**src/rtl/mem_access_stage_pkg.sv**
```systemverilog
// Shared definitions for the MEM stage: control-bundle bit positions,
// handshake FSM states, default widths and an alignment helper.
package mem_access_stage_pkg;

  localparam int unsigned DATA_W_DEF = 32;

  // WB control bundle {reg_write, mem_to_reg}
  localparam int unsigned WB_REGW = 1;
  localparam int unsigned WB_M2R  = 0;

  // MEM control bundle {branch, mem_read, mem_write}
  localparam int unsigned MEM_BR = 2;
  localparam int unsigned MEM_RD = 1;
  localparam int unsigned MEM_WR = 0;

  typedef enum logic [1:0] {
    S_IDLE = 2'd0,
    S_WAIT = 2'd1,
    S_DONE = 2'd2
  } mem_state_e;

  // Word accesses only: the two byte-offset bits must be zero.
  function automatic logic is_word_aligned(input logic [1:0] lsb);
    return lsb == 2'b00;
  endfunction

endpackage

```
**src/rtl/mem_access_stage_if.sv**
```systemverilog
// Data-memory request/acknowledge bus.
//   master (MEM stage): drives req, we, addr, wdata; receives rdata, ack.
//   slave  (memory)   : receives req, we, addr, wdata; drives rdata, ack.
interface mem_access_stage_if #(
  parameter int unsigned DATA_W = 32
);
  logic              req;
  logic              we;
  logic [DATA_W-1:0] addr;
  logic [DATA_W-1:0] wdata;
  logic [DATA_W-1:0] rdata;
  logic              ack;

  modport master (
    output req, we, addr, wdata,
    input  rdata, ack
  );

  modport slave (
    input  req, we, addr, wdata,
    output rdata, ack
  );
endinterface

```
**src/rtl/mem_access_stage_dmem_handshake_fsm.sv**
```systemverilog
// Data-memory handshake controller: issues one request per aligned memory
// op, waits for ack with a bounded timeout, captures read data and keeps a
// sticky error flag (misalignment or timeout). State updates on falling edge.
//   in : clk, rst (async active-low), mem_op, is_write, aligned, ack, rdata
//   out: state, req, we, rdata_q, err
module mem_access_stage_dmem_handshake_fsm
  import mem_access_stage_pkg::*;
#(
  parameter int unsigned DATA_W  = DATA_W_DEF,
  parameter int unsigned TIMEOUT = 64
) (
  input  logic              clk,
  input  logic              rst,
  input  logic              mem_op,
  input  logic              is_write,
  input  logic              aligned,
  input  logic              ack,
  input  logic [DATA_W-1:0] rdata,
  output mem_state_e        state,
  output logic              req,
  output logic              we,
  output logic [DATA_W-1:0] rdata_q,
  output logic              err
);

  localparam int unsigned CNT_W = (TIMEOUT > 2) ? $clog2(TIMEOUT) : 1;

  mem_state_e        state_q, state_d;
  logic [CNT_W-1:0]  cnt_q, cnt_d;
  logic              req_q, req_d;
  logic              we_q, we_d;
  logic [DATA_W-1:0] data_q, data_d;
  logic              err_q, err_d;

  // State and datapath registers
  always_ff @(negedge clk or negedge rst) begin
    if (!rst) begin
      state_q <= S_IDLE;
      cnt_q   <= '0;
      req_q   <= 1'b0;
      we_q    <= 1'b0;
      data_q  <= '0;
      err_q   <= 1'b0;
    end else begin
      state_q <= state_d;
      cnt_q   <= cnt_d;
      req_q   <= req_d;
      we_q    <= we_d;
      data_q  <= data_d;
      err_q   <= err_d;
    end
  end

  // Next-state logic; ack on the expiry edge takes priority over timeout
  always_comb begin
    state_d = state_q;
    cnt_d   = cnt_q;
    req_d   = req_q;
    we_d    = we_q;
    data_d  = data_q;
    err_d   = err_q;
    case (state_q)
      S_IDLE: begin
        if (mem_op) begin
          if (aligned) begin
            state_d = S_WAIT;
            req_d   = 1'b1;
            we_d    = is_write;
            cnt_d   = '0;
          end else begin
            err_d = 1'b1;
          end
        end
      end
      S_WAIT: begin
        if (ack) begin
          state_d = S_DONE;
          req_d   = 1'b0;
          we_d    = 1'b0;
          data_d  = we_q ? '0 : rdata;
        end else if (cnt_q == CNT_W'(TIMEOUT - 1)) begin
          state_d = S_DONE;
          req_d   = 1'b0;
          we_d    = 1'b0;
          data_d  = '0;
          err_d   = 1'b1;
        end else begin
          cnt_d = cnt_q + CNT_W'(1);
        end
      end
      S_DONE: begin
        // Inputs advance on this edge; the next instruction is not issued here
        state_d = S_IDLE;
      end
      default: begin
        state_d = S_IDLE;
      end
    endcase
  end

  assign state   = state_q;
  assign req     = req_q;
  assign we      = we_q;
  assign rdata_q = data_q;
  assign err     = err_q;

endmodule

```
**src/rtl/mem_access_stage.sv**
```systemverilog
// MEM pipeline stage: consumes the EX/MEM bundle, performs loads/stores over
// the dmem bus (stalling upstream while pending), resolves branches, drives
// forwarding taps and registers the MEM/WB bundle on the falling edge.
//   in : clk, rst (async active-low), inWB, inMEM, inPCJump, inALUResult,
//        inALUZero, inRegB, inRegF_wreg
//   bus: dmem (master side of mem_access_stage_if)
//   out: outStall, outPCSrc, outPCBranch, MEM_AluResult, MEM_rd, MEM_regF_wr,
//        outWB, outReadData, outALUResult, outRegF_wreg, outMemErr
module mem_access_stage
  import mem_access_stage_pkg::*;
#(
  parameter int unsigned DATA_W  = DATA_W_DEF,
  parameter int unsigned REG_W   = 5,
  parameter int unsigned TIMEOUT = 64
) (
  input  logic              clk,
  input  logic              rst,
  input  logic [1:0]        inWB,
  input  logic [2:0]        inMEM,
  input  logic [DATA_W-1:0] inPCJump,
  input  logic [DATA_W-1:0] inALUResult,
  input  logic              inALUZero,
  input  logic [DATA_W-1:0] inRegB,
  input  logic [REG_W-1:0]  inRegF_wreg,
  mem_access_stage_if.master dmem,
  output logic              outStall,
  output logic              outPCSrc,
  output logic [DATA_W-1:0] outPCBranch,
  output logic [DATA_W-1:0] MEM_AluResult,
  output logic [REG_W-1:0]  MEM_rd,
  output logic              MEM_regF_wr,
  output logic [1:0]        outWB,
  output logic [DATA_W-1:0] outReadData,
  output logic [DATA_W-1:0] outALUResult,
  output logic [REG_W-1:0]  outRegF_wreg,
  output logic              outMemErr
);

  logic              mem_op;
  logic              aligned;
  mem_state_e        state;
  logic              fsm_req;
  logic              fsm_we;
  logic              fsm_err;
  logic [DATA_W-1:0] fsm_rdata;

  // Read+write together is treated as a write
  assign mem_op  = inMEM[MEM_RD] | inMEM[MEM_WR];
  assign aligned = is_word_aligned(inALUResult[1:0]);

  mem_access_stage_dmem_handshake_fsm #(
    .DATA_W  (DATA_W),
    .TIMEOUT (TIMEOUT)
  ) u_fsm (
    .clk      (clk),
    .rst      (rst),
    .mem_op   (mem_op),
    .is_write (inMEM[MEM_WR]),
    .aligned  (aligned),
    .ack      (dmem.ack),
    .rdata    (dmem.rdata),
    .state    (state),
    .req      (fsm_req),
    .we       (fsm_we),
    .rdata_q  (fsm_rdata),
    .err      (fsm_err)
  );

  // Bus drive: address/data come straight from the held EX/MEM inputs
  assign dmem.req   = fsm_req;
  assign dmem.we    = fsm_we;
  assign dmem.addr  = inALUResult;
  assign dmem.wdata = inRegB;

  // Branch resolution and forwarding taps
  assign outPCSrc      = inMEM[MEM_BR] & inALUZero;
  assign outPCBranch   = inPCJump;
  assign MEM_AluResult = inALUResult;
  assign MEM_rd        = inRegF_wreg;
  assign MEM_regF_wr   = inWB[WB_REGW];

  assign outStall  = ((state == S_IDLE) & mem_op & aligned) | (state == S_WAIT);
  assign outMemErr = fsm_err;

  // MEM/WB register; in IDLE any mem_op (aligned: stalled, misaligned: dropped) bubbles
  always_ff @(negedge clk or negedge rst) begin
    if (!rst) begin
      outWB        <= 2'b00;
      outReadData  <= '0;
      outALUResult <= '0;
      outRegF_wreg <= '0;
    end else if (state == S_DONE) begin
      outWB        <= inWB;
      outReadData  <= fsm_rdata;
      outALUResult <= inALUResult;
      outRegF_wreg <= inRegF_wreg;
    end else if (outStall || mem_op) begin
      outWB        <= 2'b00;
      outReadData  <= '0;
      outALUResult <= '0;
      outRegF_wreg <= '0;
    end else begin
      outWB        <= inWB;
      outReadData  <= '0;
      outALUResult <= inALUResult;
      outRegF_wreg <= inRegF_wreg;
    end
  end

endmodule

```
**src/flat_wrapper.sv**
```systemverilog
// flat-port wrapper written by rule: the top's interface ports become plain ports
module mem_access_stage_flat import mem_access_stage_pkg::*;
#(
  parameter int unsigned DATA_W  = DATA_W_DEF,
  parameter int unsigned REG_W   = 5,
  parameter int unsigned TIMEOUT = 64
)
  (clk, rst, inWB, inMEM, inPCJump, inALUResult, inALUZero, inRegB, inRegF_wreg, outStall, outPCSrc, outPCBranch, MEM_AluResult, MEM_rd, MEM_regF_wr, outWB, outReadData, outALUResult, outRegF_wreg, outMemErr, dmem_req, dmem_we, dmem_addr, dmem_wdata, dmem_rdata, dmem_ack);
  mem_access_stage_if #(.DATA_W(DATA_W)) dmem_i ();
  input  logic clk;
  input  logic rst;
  input  logic [1:0] inWB;
  input  logic [2:0] inMEM;
  input  logic [DATA_W-1:0] inPCJump;
  input  logic [DATA_W-1:0] inALUResult;
  input  logic inALUZero;
  input  logic [DATA_W-1:0] inRegB;
  input  logic [REG_W-1:0] inRegF_wreg;
  output logic outStall;
  output logic outPCSrc;
  output logic [DATA_W-1:0] outPCBranch;
  output logic [DATA_W-1:0] MEM_AluResult;
  output logic [REG_W-1:0] MEM_rd;
  output logic MEM_regF_wr;
  output logic [1:0] outWB;
  output logic [DATA_W-1:0] outReadData;
  output logic [DATA_W-1:0] outALUResult;
  output logic [REG_W-1:0] outRegF_wreg;
  output logic outMemErr;
  output wire logic [$bits(dmem_i.req)-1:0] dmem_req;
  output wire logic [$bits(dmem_i.we)-1:0] dmem_we;
  output wire logic [$bits(dmem_i.addr)-1:0] dmem_addr;
  output wire logic [$bits(dmem_i.wdata)-1:0] dmem_wdata;
  input wire logic [$bits(dmem_i.rdata)-1:0] dmem_rdata;
  input wire logic [$bits(dmem_i.ack)-1:0] dmem_ack;
  assign dmem_req = dmem_i.req;
  assign dmem_we = dmem_i.we;
  assign dmem_addr = dmem_i.addr;
  assign dmem_wdata = dmem_i.wdata;
  assign dmem_i.rdata = dmem_rdata;
  assign dmem_i.ack = dmem_ack;
  mem_access_stage #(.DATA_W(DATA_W), .REG_W(REG_W), .TIMEOUT(TIMEOUT)) u_core (.clk(clk), .rst(rst), .inWB(inWB), .inMEM(inMEM), .inPCJump(inPCJump), .inALUResult(inALUResult), .inALUZero(inALUZero), .inRegB(inRegB), .inRegF_wreg(inRegF_wreg), .dmem(dmem_i), .outStall(outStall), .outPCSrc(outPCSrc), .outPCBranch(outPCBranch), .MEM_AluResult(MEM_AluResult), .MEM_rd(MEM_rd), .MEM_regF_wr(MEM_regF_wr), .outWB(outWB), .outReadData(outReadData), .outALUResult(outALUResult), .outRegF_wreg(outRegF_wreg), .outMemErr(outMemErr));
endmodule
```
**config.mk**
```make
export PLATFORM = asap7
export DESIGN_NAME = mem_access_stage_flat
export DESIGN_NICKNAME = d
export VERILOG_FILES = /design/src/rtl/mem_access_stage_pkg.sv /design/src/rtl/mem_access_stage_if.sv /design/src/rtl/mem_access_stage_dmem_handshake_fsm.sv /design/src/rtl/mem_access_stage.sv /design/src/flat_wrapper.sv
export SDC_FILE = /design/constraint.sdc
export NUM_CORES = 1
export LEC_CHECK = 0
export BUFFER_PORTS_ARGS = -buffer_cell BUFx3_ASAP7_75t_R
export CORE_MARGIN = 1
export CORE_UTILIZATION = 42
export CORNER = WC
export CTS_CLUSTER_DIAMETER = 20
export DETAILED_ROUTE_END_ITERATION = 6
export PLACE_DENSITY = 0.79
export SETUP_SLACK_MARGIN = 2.0
export SKIP_CTS_REPAIR_TIMING = 1
export SYNTH_ARGS = -nofsm -noshare
export SYNTH_HDL_FRONTEND = slang
export SYNTH_SLANG_ARGS = --single-unit
```
**constraint.sdc**
```tcl
# times in ps, capacitances in fF
create_clock -name clk -period 324 [get_ports clk]
set_input_delay 97.2 -clock clk [delete_from_list [all_inputs] [get_ports clk]]
set_output_delay 97.2 -clock clk [all_outputs]
set_load 10 [all_outputs]
```
==> impl_metrics.env, run 1 <==
export IMPL_p_leak_nw=1674
export IMPL_start_util_pct=43.28
export IMPL_io_buffers=223
export IMPL_worst_slack_ps=-280.7
export IMPL_yosys_area_top_type="DFFASRHQNx1"
export IMPL_start_kind="flop"
export IMPL_power_density_nw_per_um2=13920
export IMPL_clockBufferDepth=2
export IMPL_rrSetupSlack_ps=-149
export IMPL_hold_end="u_core.outReadData[20]$_DFF_NN0_"
export IMPL_postRouteAntennaNets=0
export IMPL_route_detailed_drc=0
export IMPL_synth_area_um2=77.30
export IMPL_clkSlewWorstSetupHoldPaths_ps=17
export IMPL_worstSkewPairLatency_ps=139
export IMPL_reg2reg_depth=6
export IMPL_failed_checks="negative setup slack"
export IMPL_synth_top_area_share_pct=55.90
export IMPL_die_area_um2=242.3
export IMPL_tns_ps=-26588
export IMPL_cp_cell_sequence="OAI21x1 > BUFx3 > AND2x4 > BUFx12f"
export IMPL_max_slew_margin_rel_pct=25.01
export IMPL_setup_viol=187
export IMPL_viasPerCell=5.769
export IMPL_dp_hpwl_um=1378
export IMPL_avgRoutedWirePerCell_um=1.757
export IMPL_synthCells=571
export IMPL_cp_max_fo=2
export IMPL_routed_wl_um=1871
export IMPL_end_kind="output port"
export IMPL_syn2layout_area_growth_pct=56.28
export IMPL_nNetsFinal=1096
export IMPL_cts_buffers_inserted=17
export IMPL_maxCapViolCount=0
export IMPL_worst_path_buf_inv=2
export IMPL_finClkSkew_ps=9.785
export IMPL_reg2reg_from="u_core.u_fsm.state[0]$_DFFE_NN0P_"
export IMPL_ys_seq_area_share_pct=55.90
export IMPL_crit_type="reg2out"
export IMPL_numClockSinks=114
export IMPL_most_common_layout_cells="INVx1, BUFx3, DFFASRHQNx1, TIEHIx1, BUFx6f"
export IMPL_grt_max_degree=38
export IMPL_grt_pass1_vias=6361
export IMPL_slowest_stage="DFFASRHQNx1"
export IMPL_die_h_um=15.57
export IMPL_cp_top_family="flip-flops"
export IMPL_r2r_end="u_core.u_fsm.rdata_q[22]$_DFFE_NN0P_"
export IMPL_overflow=0
export IMPL_synth_cell_types=27
export IMPL_synthTopCellsByArea="DFFASRHQNx1, BUFx2, INVx1"
export IMPL_cts_root_buffer="BUFx4"
export IMPL_critPathArrivalTime_ps=508
export IMPL_drive_gt1_share_pct=48.19
export IMPL_cts_tree="done"
export IMPL_synth_warnings=1
export IMPL_hp_class="reg2reg"
export IMPL_num_vias=6144
export IMPL_top_level_ports=352
export IMPL_diodes=0
export IMPL_hp_start="u_core.u_fsm.rdata_q[20]$_DFFE_NN0P_"
export IMPL_worst_pin_slew_ps=240.0
export IMPL_grt_pass1_wl_um=2802
export IMPL_cts_max_level=4
export IMPL_whs_path_depth=2
export IMPL_drtIter0Drc=149
export IMPL_vdd_drop_max_mv=4.666
export IMPL_ys_ff_latch=114
export IMPL_place_gp_congestion=0.5469
export IMPL_worstPathRequired_ps=227
export IMPL_first_pass_iters=4
export IMPL_rows=49
export IMPL_postPlaceCellArea_um2=103.8
export IMPL_finalMaxSlewViolations=0
export IMPL_die_x_um=15.57
export IMPL_final_area_um2=120.8
export IMPL_worst_path_largest_cell_delay_ps=92
export IMPL_grt_usage_pct=9.221
export IMPL_report_final_hold_viol_count=0
export IMPL_status="finished with violations"
export IMPL_rsz0062_at_grt="true"
export IMPL_nFillCells=826
export IMPL_fp_coreArea_um2=178.6
export IMPL_syn_area_per_cell_um2=0.1354
-- state kept, by name, summed over array words and instances, names as in the netlist --
signal,cells
u_core.u_fsm.err,1
u_core.u_fsm.we,1
u_core.outReadData,32
u_core.u_fsm.state,2
u_core.u_fsm.rdata_q,32
u_core.u_fsm.req,1
u_core.outWB,2
u_core.u_fsm.cnt_q,6
u_core.outRegF_wreg,5
u_core.outALUResult,32
-- cell usage after synthesis --
master	count
AND2x2	44
AND3x1	37
AND4x1	32
AND5x1	1
AO21x1	35
AO221x1	1
AO221x2	2
AOI21x1	2
AOI22x1	1
BUFx2	152
BUFx3	5
BUFx6f	3
DFFASRHQNx1	114
INVx1	114
INVx2	3
MAJx2	1
NAND2x1	2
NOR2x1	2
NOR3x1	1
OA211x2	3
OA21x2	4
OAI21x1	4
OR2x2	1
OR3x1	3
OR4x1	2
OR5x2	1
TIEHIx1	1
-- power by group --
part,total [mW],switching [mW],internal (mW)
Sequential,0.403,0.0412,0.362
Clock,0.619,0.246,0.372
Combinational,0.660,0.393,0.266
Total,1.68,0.680,1.00
-- how the worst max path moves through the flow --
stage,endpoint,slack [ps],cells past startpoint,from
after detailed placement,u_core.u_fsm.cnt_q[4]$_DFFE_NN0P_,-186,5,inALUResult[0]
after global placement,u_core.u_fsm.cnt_q[4]$_DFFE_NN0P_,-184,5,inALUResult[0]
after global routing,outStall,-297,4,u_core.u_fsm.state[0]$_DFFE_NN0P_
after floorplan,u_core.u_fsm.cnt_q[4]$_DFFE_NN0P_,-155,4,inALUResult[0]
after CTS,outStall,-298,4,u_core.u_fsm.state[0]$_DFFE_NN0P_
final,outStall,-281,4,u_core.u_fsm.state[0]$_DFFE_NN0P_
-- cells by family after synthesis --
logic type                 count (synthesis)  synth area share (%)
buffers and inverters                    277                 22.14
other                                      1               0.05658
DFF                                      114                 55.90
and+or+nand+nor                          126                 15.09
adders and majority gates                  1                0.1697
AOI/OAI and AO/OA                         52                 6.639
-- metal layers --
metal	part of all wire [%]	vias to the layer above	track usage (%)	wire (um)
M5	12	46	7.776	228
M2	27	3034	14.25	502
M4	11	319	5.173	201
M7	0	-	0	0
M6	1.7	0	1.540	32
M3	48	469	17.85	906
M1	-	2276	-	-
-- stage by stage --
step / setup slack, ps / hold WS (ps) / total power, mW / instances / utilization [%]
floorplan: -155.0 / 91.08 / 0.9976 / 684 / -
global placement: -184.0 / 93.15 / 1.072 / 919 / 58.11
detailed placement: -186.0 / 93.71 / 1.079 / 919 / 58.11
CTS: -298.2 / 84.67 / 1.637 / 1064 / 65.00
global route: -296.7 / 87.51 / 1.744 / 1065 / 67.64
finish: -280.7 / 82.80 / 1.682 / 1065 / 67.64
-- layout make-up --
cell class	instances	area, um^2	share of cell area [%]
multi-input cells	179	19.32	15.99
clock inverters	122	6.401	5.298
flip-flops and latches	114	43.22	35.77
inverters	116	7.305	6.046
well taps	98	2.858	2.365
tie cells	114	4.986	4.127
clock buffers	24	5.963	4.936
repair buffers	298	30.76	25.46
-- worst reg2reg max path: stages, from the launching register on --
cell and delay (ps):
DFFASRHQNx1 98, BUFx2 98, INVx2 52, AND2x2 53, BUFx6f 42, AND4x1 60, AO21x1 29
Note: power is estimated with default switching activity, not from simulation.
==> run 2: changes to the inputs <==
==> constraint.sdc (replaced) <==
# times in ps, capacitances in fF
create_clock -name clk -period 487 [get_ports clk]
set_input_delay 146.1 -clock clk [delete_from_list [all_inputs] [get_ports clk]]
set_output_delay 146.1 -clock clk [all_outputs]
set_load 10 [all_outputs]
==> run 2 against run 1 <==
Against the previous run: the flow still finishes with violations (negative setup slack); worst hold slack better by 3.0 ps; cell count is 3.7% lower; utilization is 2.3 points lower; setup slack better by 34 ps; sequential power is 33% lower; sequential share of layout area is 1.3 points higher; combinational power is 35% lower.
==> impl_metrics.env, run 2 (synthesized netlist as in run 1, its figures left out) <==
export IMPL_cp_cell_sequence="OAI21x1 > BUFx3 > AND2x4 > BUFx12f"
export IMPL_grt_max_degree=38
export IMPL_setup_viol=81
export IMPL_end_kind="output port"
export IMPL_place_gp_congestion=0.5542
export IMPL_status="finished with violations"
export IMPL_p_int_mw=0.6081
export IMPL_rows=49
export IMPL_die_area_um2=242.3
export IMPL_reg2reg_from="u_core.u_fsm.state[0]$_DFFE_NN0P_"
export IMPL_clockBufferDepth=2
export IMPL_cp_max_fo=2
export IMPL_swShare_pct=42.53
export IMPL_diodes=0
export IMPL_power_switching_mw=0.4512
export IMPL_worst_slack_ps=-246.5
export IMPL_avgRoutedWirePerCell_um=1.820
export IMPL_finalMaxSlewViolations=0
export IMPL_failed_checks="negative setup slack"
export IMPL_rsz0062_at_grt="true"
export IMPL_p_leak_nw=1604
export IMPL_io_buffers=223
export IMPL_start_util_pct=43.28
export IMPL_report_final_hold_viol_count=0
export IMPL_viasPerCell=5.942
export IMPL_clkPwrFrac_pct=33.8
export IMPL_nFillCells=805
export IMPL_worstSkewPairLatency_ps=139
export IMPL_dp_hpwl_um=1340
export IMPL_hold_end="u_core.outReadData[30]$_DFF_NN0_"
export IMPL_dp_slack_ps=-154.1
export IMPL_crit_type="reg2out"
export IMPL_r2r_end="u_core.u_fsm.rdata_q[11]$_DFFE_NN0P_"
export IMPL_top_level_ports=352
export IMPL_drive_gt1_share_pct=46.01
export IMPL_overflow=0
export IMPL_cts_root_buffer="BUFx4"
export IMPL_clkSlewWorstSetupHoldPaths_ps=14
export IMPL_postRouteAntennaNets=0
export IMPL_vdd_drop_max_mv=3.043
export IMPL_finClkSkew_ps=11.31
export IMPL_whs_path_depth=2
export IMPL_die_x_um=15.57
export IMPL_grt_pass1_wl_um=2770
export IMPL_slowest_stage="DFFASRHQNx1"
export IMPL_power_density_nw_per_um2=9096
export IMPL_cts_tree="done"
export IMPL_num_vias=6097
export IMPL_first_pass_iters=3
export IMPL_cts_max_level=4
export IMPL_p_comb_share_pct=40.7
export IMPL_drtIter0Drc=110
export IMPL_worst_pin_slew_ps=230.3
export IMPL_final_common_cell="INVx1"
export IMPL_p_seq_share_pct=25.5
export IMPL_worstPathRequired_ps=341
export IMPL_worst_path_largest_cell_delay_ps=91
export IMPL_most_common_layout_cells="INVx1, BUFx3, DFFASRHQNx1, TIEHIx1, BUFx6f"
export IMPL_hp_start="u_core.u_fsm.rdata_q[30]$_DFFE_NN0P_"
export IMPL_cts_buffers_inserted=17
export IMPL_critPathArrivalTime_ps=587
export IMPL_route_detailed_drc=0
export IMPL_utilization_pct=65.31
export IMPL_grt_usage_pct=8.966
export IMPL_grt_pass1_vias=6256
export IMPL_fp_coreArea_um2=178.6
export IMPL_syn2layout_area_growth_pct=50.89
export IMPL_hp_class="reg2reg"
export IMPL_nNetsFinal=1057
export IMPL_max_slew_margin_rel_pct=28.02
export IMPL_rrSetupSlack_ps=0.3
export IMPL_maxCapViolCount=0
export IMPL_die_h_um=15.57
export IMPL_numClockSinks=114
export IMPL_routed_wl_um=1867
export IMPL_start_kind="flop"
export IMPL_reg2reg_depth=6
run 2: how the worst max path moves through the flow:
| stage | startpoint | end | depth (start not counted) | slack (ps) |
|---|---|---|---|---|
| final | u_core.u_fsm.state[0]$_DFFE_NN0P_ | outStall | 4 | -246 |
| after global routing | u_core.u_fsm.state[0]$_DFFE_NN0P_ | outStall | 4 | -262 |
| after CTS | u_core.u_fsm.state[0]$_DFFE_NN0P_ | outStall | 4 | -263 |
| after detailed placement | inALUResult[0] | u_core.u_fsm.cnt_q[4]$_DFFE_NN0P_ | 5 | -154 |
| after global placement | inALUResult[0] | u_core.u_fsm.cnt_q[4]$_DFFE_NN0P_ | 5 | -152 |
| after floorplan | inALUResult[0] | u_core.u_fsm.cnt_q[4]$_DFFE_NN0P_ | 4 | -122 |
run 2: worst max-delay path, delay by kind of cell, from the launching register on:
| kind | cells | cell delay [ps] |
|---|---|---|
| flip-flops | 1 | 91 |
| buffers and inverters | 2 | 60 |
| AND/OR/NAND/NOR | 1 | 29 |
| AO/OA/AOI/OAI | 1 | 25 |
run 2: power by group through the flow:
stage	clock network [mW]	registers (mW)	logic, mW
after CTS	0.360	0.270	0.399
after global routing	0.383	0.273	0.446
final	0.358	0.271	0.432
after detailed placement	0.0407	0.272	0.398
after global placement	0.0407	0.272	0.393
after floorplan	0.0407	0.270	0.353
run 2: final cells by class:
cell class              instances  area [um^2]  area share, %
clock buffers                  20        4.447          3.813
clock inverters               126        6.503          5.575
inverters                     116        7.305          6.263
multi-input cells             179        19.32          16.56
flip-flops and latches        114        43.22          37.05
well taps                      98        2.858          2.450
tie cells                     114        4.986          4.275
repair buffers                259        28.01          24.01
run 2: through the flow:
step           TNS [ps]  area, um^2  power, mW  std cells  hold WS (ps)
2_1_floorplan     -8960       87.60     0.6640        684         91.08
3_3_place_gp     -13874       100.7     0.7056        878         93.74
3_5_place_dp     -14041       100.7     0.7105        878         95.15
4_1_cts          -15247       111.6      1.029       1023         86.44
5_1_grt          -15621       116.6      1.102       1026         90.31
6_report         -14324       116.6      1.061       1026         85.80
run 2: layer usage:
layer  GRT usage (%)  share of wire [%]  vias to the layer above  wire length (um)
M7                 0                  0                        -                 0
M6             1.540                1.7                        0                31
M5             7.642                 12                       44               231
M4             4.769                 12                      323               223
M3             16.84                 47                      547               883
M2             14.63                 27                     2985               496
M1                 -                  -                     2198                 -
==> run 3: changes to the inputs <==
--- a/config.mk
+++ b/config.mk
@@ -7,11 +7,11 @@
 export LEC_CHECK = 0
 export BUFFER_PORTS_ARGS = -buffer_cell BUFx3_ASAP7_75t_R
 export CORE_MARGIN = 1
-export CORE_UTILIZATION = 42
+export CORE_UTILIZATION = 45
 export CORNER = WC
 export CTS_CLUSTER_DIAMETER = 20
 export DETAILED_ROUTE_END_ITERATION = 6
-export PLACE_DENSITY = 0.79
+export PLACE_DENSITY = 0.81
 export SETUP_SLACK_MARGIN = 2.0
 export SKIP_CTS_REPAIR_TIMING = 1
 export SYNTH_ARGS = -nofsm -noshare
==> constraint.sdc (replaced) <==
# times in ps, capacitances in fF
create_clock -name clk -period 875 [get_ports clk]
set_input_delay 262.5 -clock clk [delete_from_list [all_inputs] [get_ports clk]]
set_output_delay 262.5 -clock clk [all_outputs]
set_load 1 [all_outputs]
==> run 3 against run 2 <==
Against the previous run: the flow still finishes with violations (negative setup slack); worst hold slack got worse by 1.5 ps; register-to-register slack improved by 310 ps; combinational power decreased by 67%; sequential power decreased by 46%; total power decreased by 55%; die area decreased by 5.8%; first-iteration DRC count increased by 7.3%; critical path depth decreased by 1; setup slack improved by 100 ps; critical path type unchanged; largest cell class unchanged.
==> impl_metrics.env, run 3 (synthesized netlist as in run 1, its figures left out) <==
export IMPL_fp_coreArea_um2=169.4
export IMPL_final_common_cell="INVx1"
export IMPL_rrSetupSlack_ps=312
export IMPL_die_area_um2=228.2
export IMPL_utilization_pct=62.39
export IMPL_numClockSinks=114
export IMPL_overflow=0
export IMPL_avgRoutedWirePerCell_um=1.684
export IMPL_postRouteAntennaNets=0
export IMPL_vdd_drop_max_mv=1.635
export IMPL_rows=48
export IMPL_grt_pass1_wl_um=2637
export IMPL_p_leak_nw=1176
export IMPL_drive_gt1_share_pct=36.62
export IMPL_grt_pass1_vias=5865
export IMPL_die_x_um=15.11
export IMPL_worst_pin_slew_ps=223.8
export IMPL_drtIter0Drc=118
export IMPL_worstSkewPairLatency_ps=139
export IMPL_clkSlewWorstSetupHoldPaths_ps=17
export IMPL_nNetsFinal=1042
export IMPL_cp_max_fo=2
export IMPL_hold_end="u_core.outReadData[23]$_DFF_NN0_"
export IMPL_r2r_end="u_core.u_fsm.rdata_q[15]$_DFFE_NN0P_"
export IMPL_start_util_pct=45.64
export IMPL_num_vias=5752
export IMPL_maxCapViolCount=0
export IMPL_status="finished with violations"
export IMPL_report_final_hold_viol_count=0
export IMPL_cts_max_level=4
export IMPL_grt_usage_pct=9.147
export IMPL_viasPerCell=5.706
export IMPL_die_h_um=15.11
export IMPL_nFillCells=921
export IMPL_setup_viol=75
export IMPL_worstPathRequired_ps=613
export IMPL_clockBufferDepth=2
export IMPL_finClkSkew_ps=11.00
export IMPL_cts_buffers_inserted=17
export IMPL_end_kind="output port"
export IMPL_place_gp_congestion=0.5588
export IMPL_routed_wl_um=1697
export IMPL_whs_path_depth=2
export IMPL_worst_path_largest_cell_delay_ps=95
export IMPL_dp_hpwl_um=1274
export IMPL_reg2reg_from="u_core.u_fsm.state[0]$_DFFE_NN0P_"
export IMPL_max_slew_margin_rel_pct=30.07
export IMPL_power_density_nw_per_um2=4568
export IMPL_crit_type="reg2out"
export IMPL_grt_max_degree=39
export IMPL_cts_root_buffer="BUFx4"
export IMPL_route_detailed_drc=0
export IMPL_critPathArrivalTime_ps=759
export IMPL_diodes=0
export IMPL_rsz0062_at_grt="true"
export IMPL_hp_start="u_core.u_fsm.rdata_q[23]$_DFFE_NN0P_"
export IMPL_dp_slack_ps=-74.66
export IMPL_syn2layout_area_growth_pct=36.68
export IMPL_failed_checks="negative setup slack"
export IMPL_hp_class="reg2reg"
export IMPL_cts_tree="done"
export IMPL_worst_slack_ps=-146.4
export IMPL_finalMaxSlewViolations=0
export IMPL_first_pass_iters=3
export IMPL_cp_cell_sequence="OAI21x1 > AND2x2 > BUFx3"
export IMPL_start_kind="flop"
export IMPL_top_level_ports=352
export IMPL_io_buffers=223
export IMPL_slowest_stage="DFFASRHQNx1"
export IMPL_reg2reg_depth=6
export IMPL_most_common_layout_cells="INVx1, BUFx3, DFFASRHQNx1, TIEHIx1, AND3x1"
run 3: area by class of cell:
class                      count  area [um^2]  area share, %
clock inverter               124        5.774          5.464
tap                           96        2.799          2.649
tie                          114        4.986          4.719
sequential                   114        43.22          40.90
multi-input combinational    179        17.57          16.63
clock buffer                  21        4.651          4.402
inverter                     116        5.118          4.843
timing repair buffer         244        21.55          20.39
run 3: stage by stage:
step	setup TNS [ps]	hold slack (ps)	instance area [um^2]	std cells	power [mW]
after floorplan	-264.1	91.08	83.38	684	0.2776
after global placement	-2672	92.89	95.21	863	0.3088
after detailed placement	-2789	93.73	95.21	863	0.3110
after CTS	-7141	84.84	105.6	1007	0.4840
after global routing	-7890	88.50	105.7	1008	0.5048
final	-6876	84.26	105.7	1008	0.4826
run 3: power breakdown:
part | switching (mW) | internal (mW) | leakage, nW | total (mW)
Clock | 0.0847 | 0.111 | 150 | 0.195
Sequential | 0.0107 | 0.134 | 229 | 0.145
Combinational | 0.0730 | 0.0685 | 796 | 0.142
run 3: per-layer routing:
metal / wire, um / GRT usage, % / vias up
M1: - / - / 2167
M2: 474 / 15.51 / 2778
M3: 760 / 16.20 / 492
M4: 230 / 5.873 / 261
M5: 194 / 7.214 / 50
M6: 36 / 1.881 / 4
M7: 0 / 0 / -
run 3: how the worst max path moves through the flow:
stage / startpoint / to / cells after the start / slack (ps)
after global routing: u_core.u_fsm.state[0]$_DFFE_NN0P_ / outStall / 3 / -162
final: u_core.u_fsm.state[0]$_DFFE_NN0P_ / outStall / 3 / -146
after floorplan: inALUResult[0] / u_core.u_fsm.cnt_q[4]$_DFFE_NN0P_ / 4 / -45
after detailed placement: inALUResult[0] / u_core.u_fsm.cnt_q[4]$_DFFE_NN0P_ / 5 / -75
after global placement: inALUResult[0] / u_core.u_fsm.cnt_q[4]$_DFFE_NN0P_ / 5 / -73
after CTS: u_core.u_fsm.state[0]$_DFFE_NN0P_ / outStall / 3 / -148
run 3: worst max-delay path: cells and delay by family, from the launching register on:
| family | cells | cell delay [ps] |
|---|---|---|
| DFF | 1 | 95 |
| and+or+nand+nor | 1 | 34 |
| buffers and inverters | 1 | 27 |
| AOI/OAI and AO/OA | 1 | 26 |
